--- src/rtl/ahb_switch_in.sv ---
// AHB-Lite zero-wait-state slave returning synchronised, debounced switch and button inputs,
// with a W1C rising-edge status register and a level interrupt on enabled edges.
module ahb_switch_in #(
  parameter int NSW       = 16,
  parameter int NBTN      = 5,
  parameter int DB_CYCLES = 100000
) (
  input  logic            HCLK,
  input  logic            HRESET,
  input  logic            HSEL,
  input  logic            HREADY,
  input  logic [1:0]      HTRANS,
  input  logic            HWRITE,
  input  logic [31:0]     HADDR,
  input  logic [31:0]     HWDATA,
  output logic [31:0]     HRDATA,
  output logic            HREADYOUT,
  output logic            HRESP,
  input  logic [NSW-1:0]  SW_IN,
  input  logic [NBTN-1:0] BTN_IN,
  output logic            IRQ
);

  localparam int NI = NSW + NBTN;
  localparam int CW = (DB_CYCLES > 2) ? $clog2(DB_CYCLES) : 1;
  localparam logic [CW-1:0] CNT_MAX = CW'(DB_CYCLES - 1);

  localparam logic [1:0] A_SW   = 2'd0;
  localparam logic [1:0] A_BTN  = 2'd1;
  localparam logic [1:0] A_EDGE = 2'd2;
  localparam logic [1:0] A_IEN  = 2'd3;

  // Internal vectors hold switches in [NSW-1:0] and buttons above; the bus view puts buttons at bit 16.
  function automatic logic [31:0] f_to_bus(input logic [NI-1:0] v);
    logic [31:0] r;
    r = 32'd0;
    r[NSW-1:0]    = v[NSW-1:0];
    r[16 +: NBTN] = v[NI-1:NSW];
    return r;
  endfunction

  function automatic logic [NI-1:0] f_from_bus(input logic [31:0] d);
    return {d[16 +: NBTN], d[NSW-1:0]};
  endfunction

  logic [NI-1:0] r_sync1;
  logic [NI-1:0] r_sync2;
  logic [NI-1:0] r_stable;
  logic [CW-1:0] r_cnt [NI];
  logic [NI-1:0] r_edge;
  logic [NI-1:0] r_irq_en;
  logic          r_dp_valid;
  logic          r_dp_write;
  logic [1:0]    r_dp_addr;
  logic [31:0]   r_hrdata;
  logic          r_irq;

  logic          w_acc;
  logic          w_wr_edge;
  logic          w_wr_ien;
  logic [NI-1:0] w_rise;
  logic [NI-1:0] w_clr;
  logic [31:0]   w_rd_val;
  logic          w_unused;

  assign w_unused = &{1'b0, HADDR[31:4], HADDR[1:0], HTRANS[0], HWDATA};

  // Two-flop synchroniser on every raw input pin.
  always_ff @(posedge HCLK) begin
    if (HRESET) begin
      r_sync1 <= '0;
      r_sync2 <= '0;
    end else begin
      r_sync1 <= {BTN_IN, SW_IN};
      r_sync2 <= r_sync1;
    end
  end

  // Debouncer: stable follows sync only after it differed for DB_CYCLES consecutive cycles.
  always_ff @(posedge HCLK) begin
    if (HRESET) begin
      r_stable <= '0;
      for (int i = 0; i < NI; i++) begin
        r_cnt[i] <= '0;
      end
    end else begin
      for (int i = 0; i < NI; i++) begin
        if (r_sync2[i] != r_stable[i]) begin
          if (r_cnt[i] == CNT_MAX) begin
            r_stable[i] <= r_sync2[i];
            r_cnt[i]    <= '0;
          end else begin
            r_cnt[i]    <= r_cnt[i] + CW'(1);
          end
        end else begin
          r_cnt[i] <= '0;
        end
      end
    end
  end

  // Rising edge qualifies in the same cycle the stable bit is about to flip 0->1.
  always_comb begin
    w_rise = '0;
    for (int i = 0; i < NI; i++) begin
      w_rise[i] = r_sync2[i] & ~r_stable[i] & (r_cnt[i] == CNT_MAX);
    end
  end

  assign w_acc     = HSEL & HREADY & HTRANS[1];
  assign w_wr_edge = r_dp_valid & r_dp_write & (r_dp_addr == A_EDGE);
  assign w_wr_ien  = r_dp_valid & r_dp_write & (r_dp_addr == A_IEN);
  assign w_clr     = w_wr_edge ? f_from_bus(HWDATA) : '0;

  // Address-phase capture for the following data phase.
  always_ff @(posedge HCLK) begin
    if (HRESET) begin
      r_dp_valid <= 1'b0;
      r_dp_write <= 1'b0;
      r_dp_addr  <= 2'd0;
    end else begin
      r_dp_valid <= w_acc;
      r_dp_write <= HWRITE;
      r_dp_addr  <= HADDR[3:2];
    end
  end

  // Edge status (set beats clear) and interrupt enable registers.
  always_ff @(posedge HCLK) begin
    if (HRESET) begin
      r_edge   <= '0;
      r_irq_en <= '0;
    end else begin
      r_edge <= (r_edge & ~w_clr) | w_rise;
      if (w_wr_ien) begin
        r_irq_en <= f_from_bus(HWDATA);
      end else begin
        r_irq_en <= r_irq_en;
      end
    end
  end

  // Read mux over the current register contents.
  always_comb begin
    w_rd_val = 32'd0;
    case (HADDR[3:2])
      A_SW:    w_rd_val = 32'(r_stable[NSW-1:0]);
      A_BTN:   w_rd_val = 32'(r_stable[NI-1:NSW]);
      A_EDGE:  w_rd_val = f_to_bus(r_edge);
      A_IEN:   w_rd_val = f_to_bus(r_irq_en);
      default: w_rd_val = 32'd0;
    endcase
  end

  // Read data is captured at address acceptance, so a preceding write is never forwarded.
  always_ff @(posedge HCLK) begin
    if (HRESET) begin
      r_hrdata <= 32'd0;
      r_irq    <= 1'b0;
    end else begin
      r_hrdata <= (w_acc & ~HWRITE) ? w_rd_val : 32'd0;
      r_irq    <= |(r_edge & r_irq_en);
    end
  end

  assign HRDATA    = r_hrdata;
  assign IRQ       = r_irq;
  assign HREADYOUT = 1'b1;
  assign HRESP     = 1'b0;

endmodule

--- config.mk ---
export PLATFORM = asap7
export DESIGN_NAME = ahb_switch_in
export DESIGN_NICKNAME = d
export VERILOG_FILES = /design/src/rtl/ahb_switch_in.sv
export SDC_FILE = /design/constraint.sdc
export NUM_CORES = 1
export LEC_CHECK = 0
export BUFFER_PORTS_ARGS = -buffer_cell BUFx2_ASAP7_75t_R
export CAP_MARGIN = 20
export CORE_MARGIN = 0.75
export CORE_UTILIZATION = 25
export CORNER = WC
export CTS_BUF_LIST = BUFx4_ASAP7_75t_R
export CTS_CLUSTER_DIAMETER = 10
export CTS_CLUSTER_SIZE = 28
export DETAILED_ROUTE_END_ITERATION = 10
export PLACE_DENSITY_LB_ADDON = 0.12
export SYNTH_ARGS = -nofsm -noshare
export SYNTH_HDL_FRONTEND = slang
export SYNTH_SLANG_ARGS = --single-unit
--- constraint.sdc ---
# times in ps, capacitances in fF
create_clock -name HCLK -period 620 [get_ports HCLK]
set_input_delay 124 -clock HCLK [delete_from_list [all_inputs] [get_ports HCLK]]
set_output_delay 124 -clock HCLK [all_outputs]
set_load 2 [all_outputs]
After elaboration in Yosys (flattened, before gate mapping)
Memory sizes are Yosys's and may differ from the RTL's.
Index checks and enable logic that the tools add are counted.
- $add $sub $neg: 21
- eq/ne operators: 47
- mux-type cells: 298
- bitwise operators: 138
- reduce and logical (&&, ||, !) cells: 24
- operators with widths (cell ; count):
    2-to-1 mux 17 bit ; 63
    adder 17 x 1 -> 17 bit, second input constant ; 21
    == test 17 bit, second input constant ; 21
    2-to-1 mux 1 bit ; 233
    case mux 32 bit (4 select lines) ; 1
    bitwise OR 1 bit ; 63
    AND 1 bit ; 48
    AND 21 bit ; 2
    AND reduction 2 bit ; 21
    NOT 1 bit ; 23
    2-to-1 mux 21 bit ; 1
    != test 1 bit ; 21
    NOT 21 bit ; 1
    bitwise OR 21 bit ; 1
    OR reduction 21 bit ; 1
    == test 2 bit, second input constant ; 4
    == test 2 x 1 -> 1 bit, second input constant ; 1
    zero test 2 bit ; 1
    OR reduction 2 bit ; 1
- bits in registers: 142
- RAM bits: 357
- output and inout bits: 35
- word-level logic and storage cells: 559
- memories kept: 1
- memories (memory ; words ; width ; read ports ; clocked after memory_dff ; write ports ; line ; source):
    r_cnt ; 21 ; 17 ; 21 ; 0 ; 21 ; 49 ; logic [CW-1:0] r_cnt [NI];

Depth between registers and ports, before layout
Gate-level depths: netlist of run 1.
An unclocked memory read counts as a cell.
- word-level depth: 9
- depth in mapped cells: 7
- mapped depth without buffers: 5

Least setup slack after synthesis of run 1
OpenSTA, ideal clock, no wires.
- path kind: register to register
- start point: memory r_cnt[1][0] (netlist name)
- end point: memory r_cnt[1][13] (netlist name)
- library setup time: 26.9 ps
- data arrival time: 472.4 ps
- path slack: 120.8 ps
- cell stages (with the launch flop): 8
- path buffers: 2
- clock period less this slack: 499.2 ps
- cells stage by stage: DFFHQNx1 > OR5x2 > OR5x1 > BUFx6f > OR5x1 > NAND2x1 > OA211x2 > BUFx6f
- RTL lines (item ; line):
    start, declared ; 49

==> results.py, run 1 <==
metrics = {
    "status": {
        "status": "finished, final reports clean",
    },
    "grt": {
        "gr-usage-all-layers_pct": 5.03,
        "grt_first_pass_wirelength_um": 8710,
        "residual_overflow_from_global_routing": 0,
        "via_count_of_the_first_global_routing_pass": 17100,
        "grt_start_max_net_pins": 38,
    },
    "sta": {
        "final_max_slew_viol_count": 0,
        "fin_worst_skew_ps": 19.7,
        "finalSetupTns_ps": 0,
        "actual_slew_at_the_worst_max_slew_pin_ps": 258,
        "final.period_utilization_pct": 85.5,
        "hold_viol_final": 0,
        "clock.fmax_mhz": 1890,
        "rsz0062_at_grt": "no",
        "whs_ps": 23.3,
        "final_period_minus_worst_setup_slack_ps": 530,
        "max_slew_margin_pct": 19.4,
        "timing.final.setup_violations": 0,
    },
    "placement": {
        "place.detailed.hpwl_um": 3910,
        "placement.io_buffers": 71,
        "routability_congestion_estimate": 0.528,
    },
    "synthesis": {
        "synth-async-reset-ratio_pct": 0,
        "postSynth.topFlopCell": "DFFHQNx1",
        "yosysUniqueCellTypes": 35,
        "post_synth_inst_count": 2198,
        "synth.cell_area_sq_um": 302,
        "synth.ff_latch_count": 488,
        "syn_area_per_cell_sq_um": 0.137,
        "seq_area_frac_synth_pct": 47.2,
        "synth-warning-count": 2,
    },
    "pwr": {
        "worst_ir_drop_vdd_mv": 1.21,
        "power.static_leakage_nw": 3960,
        "power_density_nw_per_um2": 3520,
    },
    "setup_path": {
        "worst_ep_arrival_time_ps": 672,
        "regToRegStartpoint": "r_cnt[0][105]$_SDFF_PP0_",
        "ff2ff_path_depth": 5,
        "regToRegSetupSlack_ps": 90,
        "worstPathRequired_ps": 762,
        "worstReg2RegEnd": "r_cnt[0][118]$_SDFF_PP0_",
        "worstSetupStartpointType": "flip-flop",
        "setup.worst_path.end_class": "flip-flop",
        "worstPathMaxFanout": 9,
        "crit_type": "flip-flop to flip-flop",
    },
    "clocking": {
        "clock_sink_count": 488,
        "path_clk_slew_ps": 62,
        "cts-htree-levels": 1,
        "clock_latency_of_the_later_clocked_register_in_the_worst_skew_pair_ps": 174,
        "cts_resized": 0,
        "cts.root.buffer_cell": "BUFx4",
        "clock_path_buffers": 3,
        "tritoncts.num_buffers": 30,
        "cts_tree": "built",
    },
    "die": {
        "initial_core_util_pct": 25.1,
        "number_of_placement_rows": 128,
        "core-area_sq_um": 1200,
        "dieArea_sq_um": 1310,
        "num_io_pins": 127,
        "die_w_um": 36.2,
        "die_height_um": 36.2,
    },
    "routing": {
        "detail_route.wl_per_cell_um": 2.12,
        "drc": 0,
        "ant_nets": 0,
        "detail_route.wirelength_um": 5610,
        "m4WireLength_um": 220,
        "vias": 18100,
        "top_layer_in_use": "M5",
        "initialDrtViolationCount": 318,
        "vias_per_cell": 6.85,
        "routed-wl-m3_um": 2620,
        "detail_route.wirelength.m2_um": 2620,
        "first_pass_iters": 4,
    },
    "final_layout": {
        "most_frequent_standard_cell_in_the_layout_excluding_fill_and_tap_cells": "DFFHQNx1",
        "fin_nets": 2394,
        "finalCoreUtilization_pct": 26.9,
        "most-common-layout-cells": "DFFHQNx1, NAND2x1, AND3x1, BUFx2, INVx1",
        "layout-drive-gt1-share_pct": 29.1,
        "area.growth.synth_to_final_pct": 7.07,
        "num_antenna_cells": 0,
    },
    "min_path": {
        "worst_hold_path_type": "input port to flip-flop",
        "worstHoldEndpoint": "r_dp_addr[0]$_SDFF_PP0_",
        "min_from": "HADDR[2]",
        "hold_path_depth": 2,
    },
    "job": {
        "timing.max_cap.violations": 0,
    },
}
[cell families after synthesis]
family | after synthesis | share of synthesized area [%]
AOI/OAI and AO/OA | 200 | 7.63
xor gates and xnor gates | 96 | 5.10
buffers and inverters | 269 | 5.32
DFF | 488 | 47.2
other | 2 | 0.0290
and+or+nand+nor | 1143 | 34.8
[worst max path at each step]
stage | cells past startpoint | slack [ps] | startpoint | endpoint
6_report | 5 | 90 | r_cnt[0][105]$_SDFF_PP0_ | r_cnt[0][118]$_SDFF_PP0_
3_3_place_gp | 5 | 106 | r_cnt[0][102]$_SDFF_PP0_ | r_cnt[0][118]$_SDFF_PP0_
4_1_cts | 5 | 88 | r_cnt[0][105]$_SDFF_PP0_ | r_cnt[0][118]$_SDFF_PP0_
5_1_grt | 5 | 78 | r_cnt[0][105]$_SDFF_PP0_ | r_cnt[0][118]$_SDFF_PP0_
3_5_place_dp | 5 | 103 | r_cnt[0][102]$_SDFF_PP0_ | r_cnt[0][118]$_SDFF_PP0_
2_1_floorplan | 7 | 121 | r_cnt[1][0]$_SDFF_PP0_ | r_cnt[1][13]$_SDFF_PP0_
[repair_timing]
action                    in CTS  in global routing
hold endpoints to repair      66                 36
setup buffers                  0                  0
hold buffers                  81                 32
[final cells by class]
type	instances	area (sq um)
clock inverter	26	4.16
multi-input combinational	1439	143
clock buffer	30	3.06
fill	5219	877
tie	13	0.569
sequential	488	142
timing repair buffer	196	14.4
inverter	134	5.90
tap	321	9.36
[state kept, by name (all words and copies together), names as in the netlist]
signal,count
r_irq_en,21
r_sync1,21
HRDATA,21
r_stable,21
r_dp_write,1
IRQ,1
r_edge,21
r_cnt,357
r_dp_addr,2
r_dp_valid,1
r_sync2,21
[where the power goes]
group / switching, mW / leakage [nW] / internal, mW
Sequential: 0.00378 / 1240 / 0.732
Combinational: 0.0204 / 2620 / 0.0193
Clock: 0.262 / 98.9 / 0.0945
Total: 0.287 / 3960 / 0.846
[per-layer routing]
layer	vias up	global-route usage, %
M7	-	0
M5	0	1.04
M6	0	0
M4	97	1.03
M3	421	9.87
M2	10000	12.5
M1	7624	-
[critical path, cell delays in order, from the launching register on]
cell      delay (ps)
DFFHQNx1         100
OR5x1            103
OR5x1            120
OR5x1             90
XOR2x2            55
AND2x2            27
[synth_stat cells (all sizes together) (30+ instances only)]
cell	count	share of area, %
AND2	126	3.7
NOR2	53	1.5
OA211	73	2.8
OR4	53	1.8
XOR2	66	3.5
AND3	282	8.2
INV	134	1.9
OR2	98	2.9
OAI21	61	2.4
DFFHQN	488	47
NAND2	286	8.3
OR5	55	2.1
BUF	135	3.4
XNOR2	30	1.6
AND4	43	1.5
OR3	123	3.6
[per-stage QoR]
| stage | instance area (sq um) | worst slack [ps] | instances | total power, mW |
|---|---|---|---|---|
| global route | 323 | 77.7 | 2647 | 1.18 |
| CTS | 321 | 88.1 | 2615 | 1.15 |
| floorplan | 302 | 121 | 2209 | 0.794 |
| global placement | 308 | 106 | 2478 | 0.802 |
| detailed placement | 308 | 103 | 2478 | 0.802 |
| finish | 323 | 89.8 | 2647 | 1.14 |
(Power assumes the default switching activity.)
==> run 2: changes to the inputs <==
--- a/config.mk
+++ b/config.mk
@@ -7,6 +7,7 @@
 export LEC_CHECK = 0
 export BUFFER_PORTS_ARGS = -buffer_cell BUFx2_ASAP7_75t_R
 export CAP_MARGIN = 20
+export CORE_ASPECT_RATIO = 1.5
 export CORE_MARGIN = 0.75
 export CORE_UTILIZATION = 25
 export CORNER = WC
==> run 2 against run 1 <==
Die area increased by 0.17%. Sequential cell count did not move. Register-to-register slack hardly changed. Sequential share of layout area fell by 0.48 points. Power grew 0.26%. Non-clock buffer count grew 8. Cell area rose by 1.1%. Setup slack worse by 0.99 ps. Via count up 0.34%.
==> results.py, run 2 (synthesis results as in run 1) <==
metrics = {
    "final_layout": {
        "area.growth.synth_to_final_pct": 8.25,
        "finalCoreUtilization_pct": 27.2,
        "largest-register": "r_cnt",
        "fin_nets": 2399,
        "largest_register_ff_count": 357,
        "layout-drive-gt1-share_pct": 29.1,
        "num_antenna_cells": 0,
        "most-common-layout-cells": "DFFHQNx1, NAND2x1, AND3x1, BUFx2, INVx1",
        "most_frequent_standard_cell_in_the_layout_excluding_fill_and_tap_cells": "DFFHQNx1",
    },
    "pwr": {
        "worst_ir_drop_vdd_mv": 1.25,
        "power_density_nw_per_um2": 3490,
        "power.static_leakage_nw": 3970,
        "total_chip_power_mw": 1.14,
    },
    "setup_path": {
        "worst_path_max_delay_cell": "OR5x1",
        "worst_ep_arrival_time_ps": 680,
        "crit_type": "flip-flop to flip-flop",
        "worstPathRequired_ps": 768,
        "critical-path-top-cell-by-count": "OR5x1",
        "setup.worst_path.end_class": "flip-flop",
        "regToRegStartpoint": "r_cnt[0][103]$_SDFF_PP0_",
        "cp-startpoint": "r_cnt[0][103]$_SDFF_PP0_",
        "worstSetupStartpointType": "flip-flop",
        "max_stage_delay_ps": 120,
        "cp_num_buf_inv": 0,
        "worstPathMaxFanout": 9,
        "crit_path_cell_trace": "OR5x1, OR5x1, OR5x1, XOR2x2, AND2x2",
        "critical_path.top_delay_family": "simple AND/OR/NAND/NOR gates",
    },
    "die": {
        "initial_core_util_pct": 25.1,
        "die_w_um": 29.9,
        "num_io_pins": 127,
        "dieArea_sq_um": 1320,
        "core-area_sq_um": 1200,
        "number_of_placement_rows": 157,
        "die_height_um": 44.1,
    },
    "placement": {
        "routability_congestion_estimate": 0.527,
        "place.detailed.hpwl_um": 3850,
        "dp_slack_ps": 103,
        "placement.io_buffers": 71,
    },
    "clocking": {
        "clock_path_buffers": 3,
        "cts.root.buffer_cell": "BUFx4",
        "cts-htree-levels": 1,
        "path_clk_slew_ps": 75,
        "clock_latency_of_the_later_clocked_register_in_the_worst_skew_pair_ps": 173,
        "cts_tree": "built",
        "clock_sink_count": 488,
        "tritoncts.num_buffers": 27,
    },
    "sta": {
        "actual_slew_at_the_worst_max_slew_pin_ps": 205,
        "clock.fmax_mhz": 1880,
        "final_max_slew_viol_count": 0,
        "max_slew_margin_pct": 35.8,
        "rsz0062_at_grt": "no",
        "timing.final.setup_violations": 0,
        "final_period_minus_worst_setup_slack_ps": 531,
        "fin_ws_ps": 88.8,
        "hold_viol_final": 0,
        "final.period_utilization_pct": 85.7,
        "finalSetupTns_ps": 0,
        "fin_worst_skew_ps": 16.7,
    },
    "job": {
        "timing.max_cap.violations": 0,
    },
    "min_path": {
        "min_from": "HWDATA[11]",
        "worst_hold_path_type": "input port to flip-flop",
    },
    "routing": {
        "detail_route.wl_per_cell_um": 2.04,
        "first_pass_iters": 4,
        "ant_nets": 0,
        "detail_route.wirelength_um": 5550,
        "initialDrtViolationCount": 368,
        "vias": 18200,
        "drc": 0,
        "vias_per_cell": 6.70,
    },
    "grt": {
        "residual_overflow_from_global_routing": 0,
        "gr-usage-all-layers_pct": 4.93,
        "via_count_of_the_first_global_routing_pass": 17500,
        "grt_start_max_net_pins": 35,
        "grt_first_pass_wirelength_um": 8680,
    },
    "status": {
        "status": "finished, final reports clean",
    },
}
==> run 2: path summary, 6_finish.rpt <==
kind	end	slack [ps]	cells after the start
setup / recovery	r_cnt[0][118]$_SDFF_PP0_	89	5
hold / removal	r_irq_en[11]$_SDFFE_PP0P_	25	3
setup reg to reg	r_cnt[0][118]$_SDFF_PP0_	89	5
hold reg to reg	r_sync2[1]$_SDFF_PP0_	62	1
==> run 2: per-layer routing <==
metal / GRT usage (%) / vias up / wire, um
M3: 10.2 / 414 / 2680
M1: - / 7626 / -
M4: 0.943 / 58 / 252
M7: 0 / - / 0
M2: 11.9 / 10100 / 2520
M6: 0 / 0 / 0
M5: 0.865 / 0 / 91
==> run 2: through the flow <==
stage / hold slack [ps] / cell area (sq um) / std cells
finish: 24.5 / 327 / 2717
detailed placement: 72.3 / 310 / 2555
CTS: 0.0862 / 325 / 2689
global placement: 71.8 / 310 / 2555
global route: 0.371 / 327 / 2717
floorplan: 71.7 / 302 / 2209
==> run 2: power by group <==
part	total [mW]	switching [mW]	internal, mW
clock network	0.359	0.267	0.0920
logic	0.0428	0.0203	0.0198
registers	0.738	0.00373	0.733
total	1.14	0.291	0.845
==> run 2: layout make-up <==
class | count | area [sq um]
tie | 13 | 0.569
sequential | 488 | 142
tap | 393 | 11.5
clock inverter | 18 | 5.12
inverter | 134 | 5.90
multi-input combinational | 1439 | 143
timing repair buffer | 204 | 15.1
fill | 5310 | 875
clock buffer | 28 | 2.86
==> run 2: timing repair <==
item / in CTS / in global routing
hold endpoints to repair: 65 / 28
resized for setup: 0 / 0
setup buffers: 0 / 0
hold buffers: 88 / 28
==> run 2: worst reg2reg max path: stages, from the launching register on <==
cell      delay, ps
DFFHQNx1        113
OR5x1           100
OR5x1           121
OR5x1            92
XOR2x2           56
AND2x2           28
==> run 3: changes to the inputs <==
--- a/config.mk
+++ b/config.mk
@@ -6,7 +6,6 @@
 export NUM_CORES = 1
 export LEC_CHECK = 0
 export BUFFER_PORTS_ARGS = -buffer_cell BUFx2_ASAP7_75t_R
-export CAP_MARGIN = 20
 export CORE_ASPECT_RATIO = 1.5
 export CORE_MARGIN = 0.75
 export CORE_UTILIZATION = 25
@@ -16,6 +15,7 @@
 export CTS_CLUSTER_SIZE = 28
 export DETAILED_ROUTE_END_ITERATION = 10
 export PLACE_DENSITY_LB_ADDON = 0.12
+export RECOVER_POWER = 50
 export SYNTH_ARGS = -nofsm -noshare
 export SYNTH_HDL_FRONTEND = slang
 export SYNTH_SLANG_ARGS = --single-unit
==> run 3 against run 2 <==
The flow now finishes with violations (slew limit). Clock-buffer cell count did not move. Combinational power is essentially flat. Utilization about the same. Die area unchanged. Sequential share of layout area about the same. Critical path type unchanged. Largest power group unchanged.
==> results.py, run 3 (synthesis results as in run 1) <==
metrics = {
    "final_layout": {
        "most_frequent_standard_cell_in_the_layout_excluding_fill_and_tap_cells": "DFFHQNx1",
        "most-common-layout-cells": "DFFHQNx1, NAND2x1, AND3x1, BUFx2, INVx1",
        "finalCoreUtilization_pct": 27.2,
        "layout-drive-gt1-share_pct": 29.0,
        "instances_no_fill": 2717,
        "area.growth.synth_to_final_pct": 8.17,
        "multi_input_comb_area_sq_um": 143,
        "seq_area_sq_um": 142,
        "fin_nets": 2399,
        "postLayoutCellArea_sq_um": 326,
        "num_antenna_cells": 0,
        "largest_register_ff_count": 357,
        "final.fill_count": 5311,
        "largest-register": "r_cnt",
    },
    "pwr": {
        "power.share.combinational_pct": 3.7,
        "total_chip_power_mw": 1.14,
        "pwr-share-clk_pct": 31.5,
        "internal_power_mw": 0.845,
        "worst_ir_drop_vdd_mv": 1.25,
        "power_density_nw_per_um2": 3490,
        "switching_share_pct": 25.5,
        "power.sequential.fraction_pct": 64.8,
        "power.static_leakage_nw": 3960,
        "p_sw_mw": 0.290,
    },
    "routing": {
        "detail_route.wirelength_um": 5550,
        "detail_route.wl_per_cell_um": 2.04,
        "initialDrtViolationCount": 358,
        "vias_per_cell": 6.71,
        "drc": 0,
        "detail_route.wirelength.m2_um": 2520,
        "routed-wl-m3_um": 2680,
        "top_layer_in_use": "M5",
        "first_pass_iters": 4,
        "vias": 18200,
        "ant_nets": 0,
        "m4WireLength_um": 252,
    },
    "die": {
        "number_of_placement_rows": 157,
        "die_w_um": 29.9,
        "die_height_um": 44.1,
        "core-area_sq_um": 1200,
        "num_io_pins": 127,
        "initial_core_util_pct": 25.1,
        "dieArea_sq_um": 1320,
    },
    "clocking": {
        "clock_path_buffers": 3,
        "clock_sink_count": 488,
        "cts-htree-levels": 1,
        "clock_latency_of_the_later_clocked_register_in_the_worst_skew_pair_ps": 173,
        "cts_resized": 0,
        "path_clk_slew_ps": 76,
        "cts.root.buffer_cell": "BUFx4",
        "tritoncts.num_buffers": 27,
        "cts_tree": "built",
        "cts_hold_repair.buffers": 88,
        "post_cts.repair.setup_buffers": 0,
    },
    "sta": {
        "max_slew_margin_pct": -12.5,
        "clock.fmax_mhz": 1880,
        "actual_slew_at_the_worst_max_slew_pin_ps": 360,
        "timing.final.setup_violations": 0,
        "fin_ws_ps": 88.9,
        "hold_viol_final": 0,
        "rsz0062_at_grt": "no",
        "finalSetupTns_ps": 0,
        "final.period_utilization_pct": 85.7,
        "final_max_slew_viol_count": 30,
        "whs_ps": 24.5,
        "fin_worst_skew_ps": 16.7,
        "final_period_minus_worst_setup_slack_ps": 531,
    },
    "placement": {
        "placement.io_buffers": 71,
        "post-place-cells": 2555,
        "dp_slack_ps": 103,
        "routability_congestion_estimate": 0.527,
        "dpl-instance-area_sq_um": 310,
        "place.detailed.hpwl_um": 3850,
    },
    "setup_path": {
        "crit_type": "flip-flop to flip-flop",
        "worstPathMaxFanout": 9,
        "worst_ep_arrival_time_ps": 680,
        "worstPathRequired_ps": 769,
        "worstSetupStartpointType": "flip-flop",
        "setup.worst_path.end_class": "flip-flop",
    },
    "grt": {
        "residual_overflow_from_global_routing": 0,
        "gr-usage-all-layers_pct": 4.93,
        "grt_start_max_net_pins": 35,
        "grt_first_pass_wirelength_um": 8680,
        "via_count_of_the_first_global_routing_pass": 17500,
    },
    "min_path": {
        "worst_hold_path_type": "input port to flip-flop",
    },
    "job": {
        "timing.max_cap.violations": 0,
    },
    "status": {
        "violations": "slew limit",
        "status": "complete, but fails checks",
    },
}
==> run 3: changes by cell type in the layout (fill, tap and decap cells not counted) <==
cell | previous run | this run
BUFx2 | 198 | 199
BUFx6f | 3 | 2
INVx1 | 133 | 134
INVx4 | 2 | 1
NOR3x1 | 13 | 14
NOR3x2 | 1 | 0
==> run 3: worst max-delay path, cell delays in order (launching register included) <==
cell and delay [ps]:
DFFHQNx1 113, OR5x1 100, OR5x1 120, OR5x1 91, XOR2x2 55, AND2x2 28
==> run 3: layer usage <==
metal / vias up / global-route usage (%)
M5: 0 / 0.865
M3: 406 / 10.2
M4: 60 / 0.943
M7: - / 0
M6: 0 / 0
M1: 7627 / -
M2: 10100 / 11.9
==> run 3: power by group through the flow <==
stage	clock, mW	sequential, mW	combinational (mW)
6_report	0.359	0.738	0.0427
5_1_grt	0.397	0.739	0.0455
4_1_cts	0.375	0.738	0.0412
3_5_place_dp	0	0.768	0.0335
3_3_place_gp	0	0.768	0.0336
2_1_floorplan	0	0.768	0.0264
==> run 3: worst paths after layout <==
kind                                             endpoint  slack (ps)  cells after the start                startpoint
worst min-delay path            r_irq_en[11]$_SDFFE_PP0P_          25                      3                HWDATA[11]
worst max-delay path             r_cnt[0][118]$_SDFF_PP0_          89                      5  r_cnt[0][103]$_SDFF_PP0_
worst max register to register   r_cnt[0][118]$_SDFF_PP0_          89                      5  r_cnt[0][103]$_SDFF_PP0_
worst min register to register      r_sync2[1]$_SDFF_PP0_          62                      1     r_sync1[1]$_SDFF_PP0_
==> run 3: layout make-up <==
cell class,instances,area share (%)
Tap cell,393,3.51
Inverter,134,1.80
Clock inverter,18,1.57
Multi-Input combinational cell,1439,43.9
Clock buffer,28,0.875
Timing Repair Buffer,204,4.62
Tie cell,13,0.174
Sequential cell,488,43.6
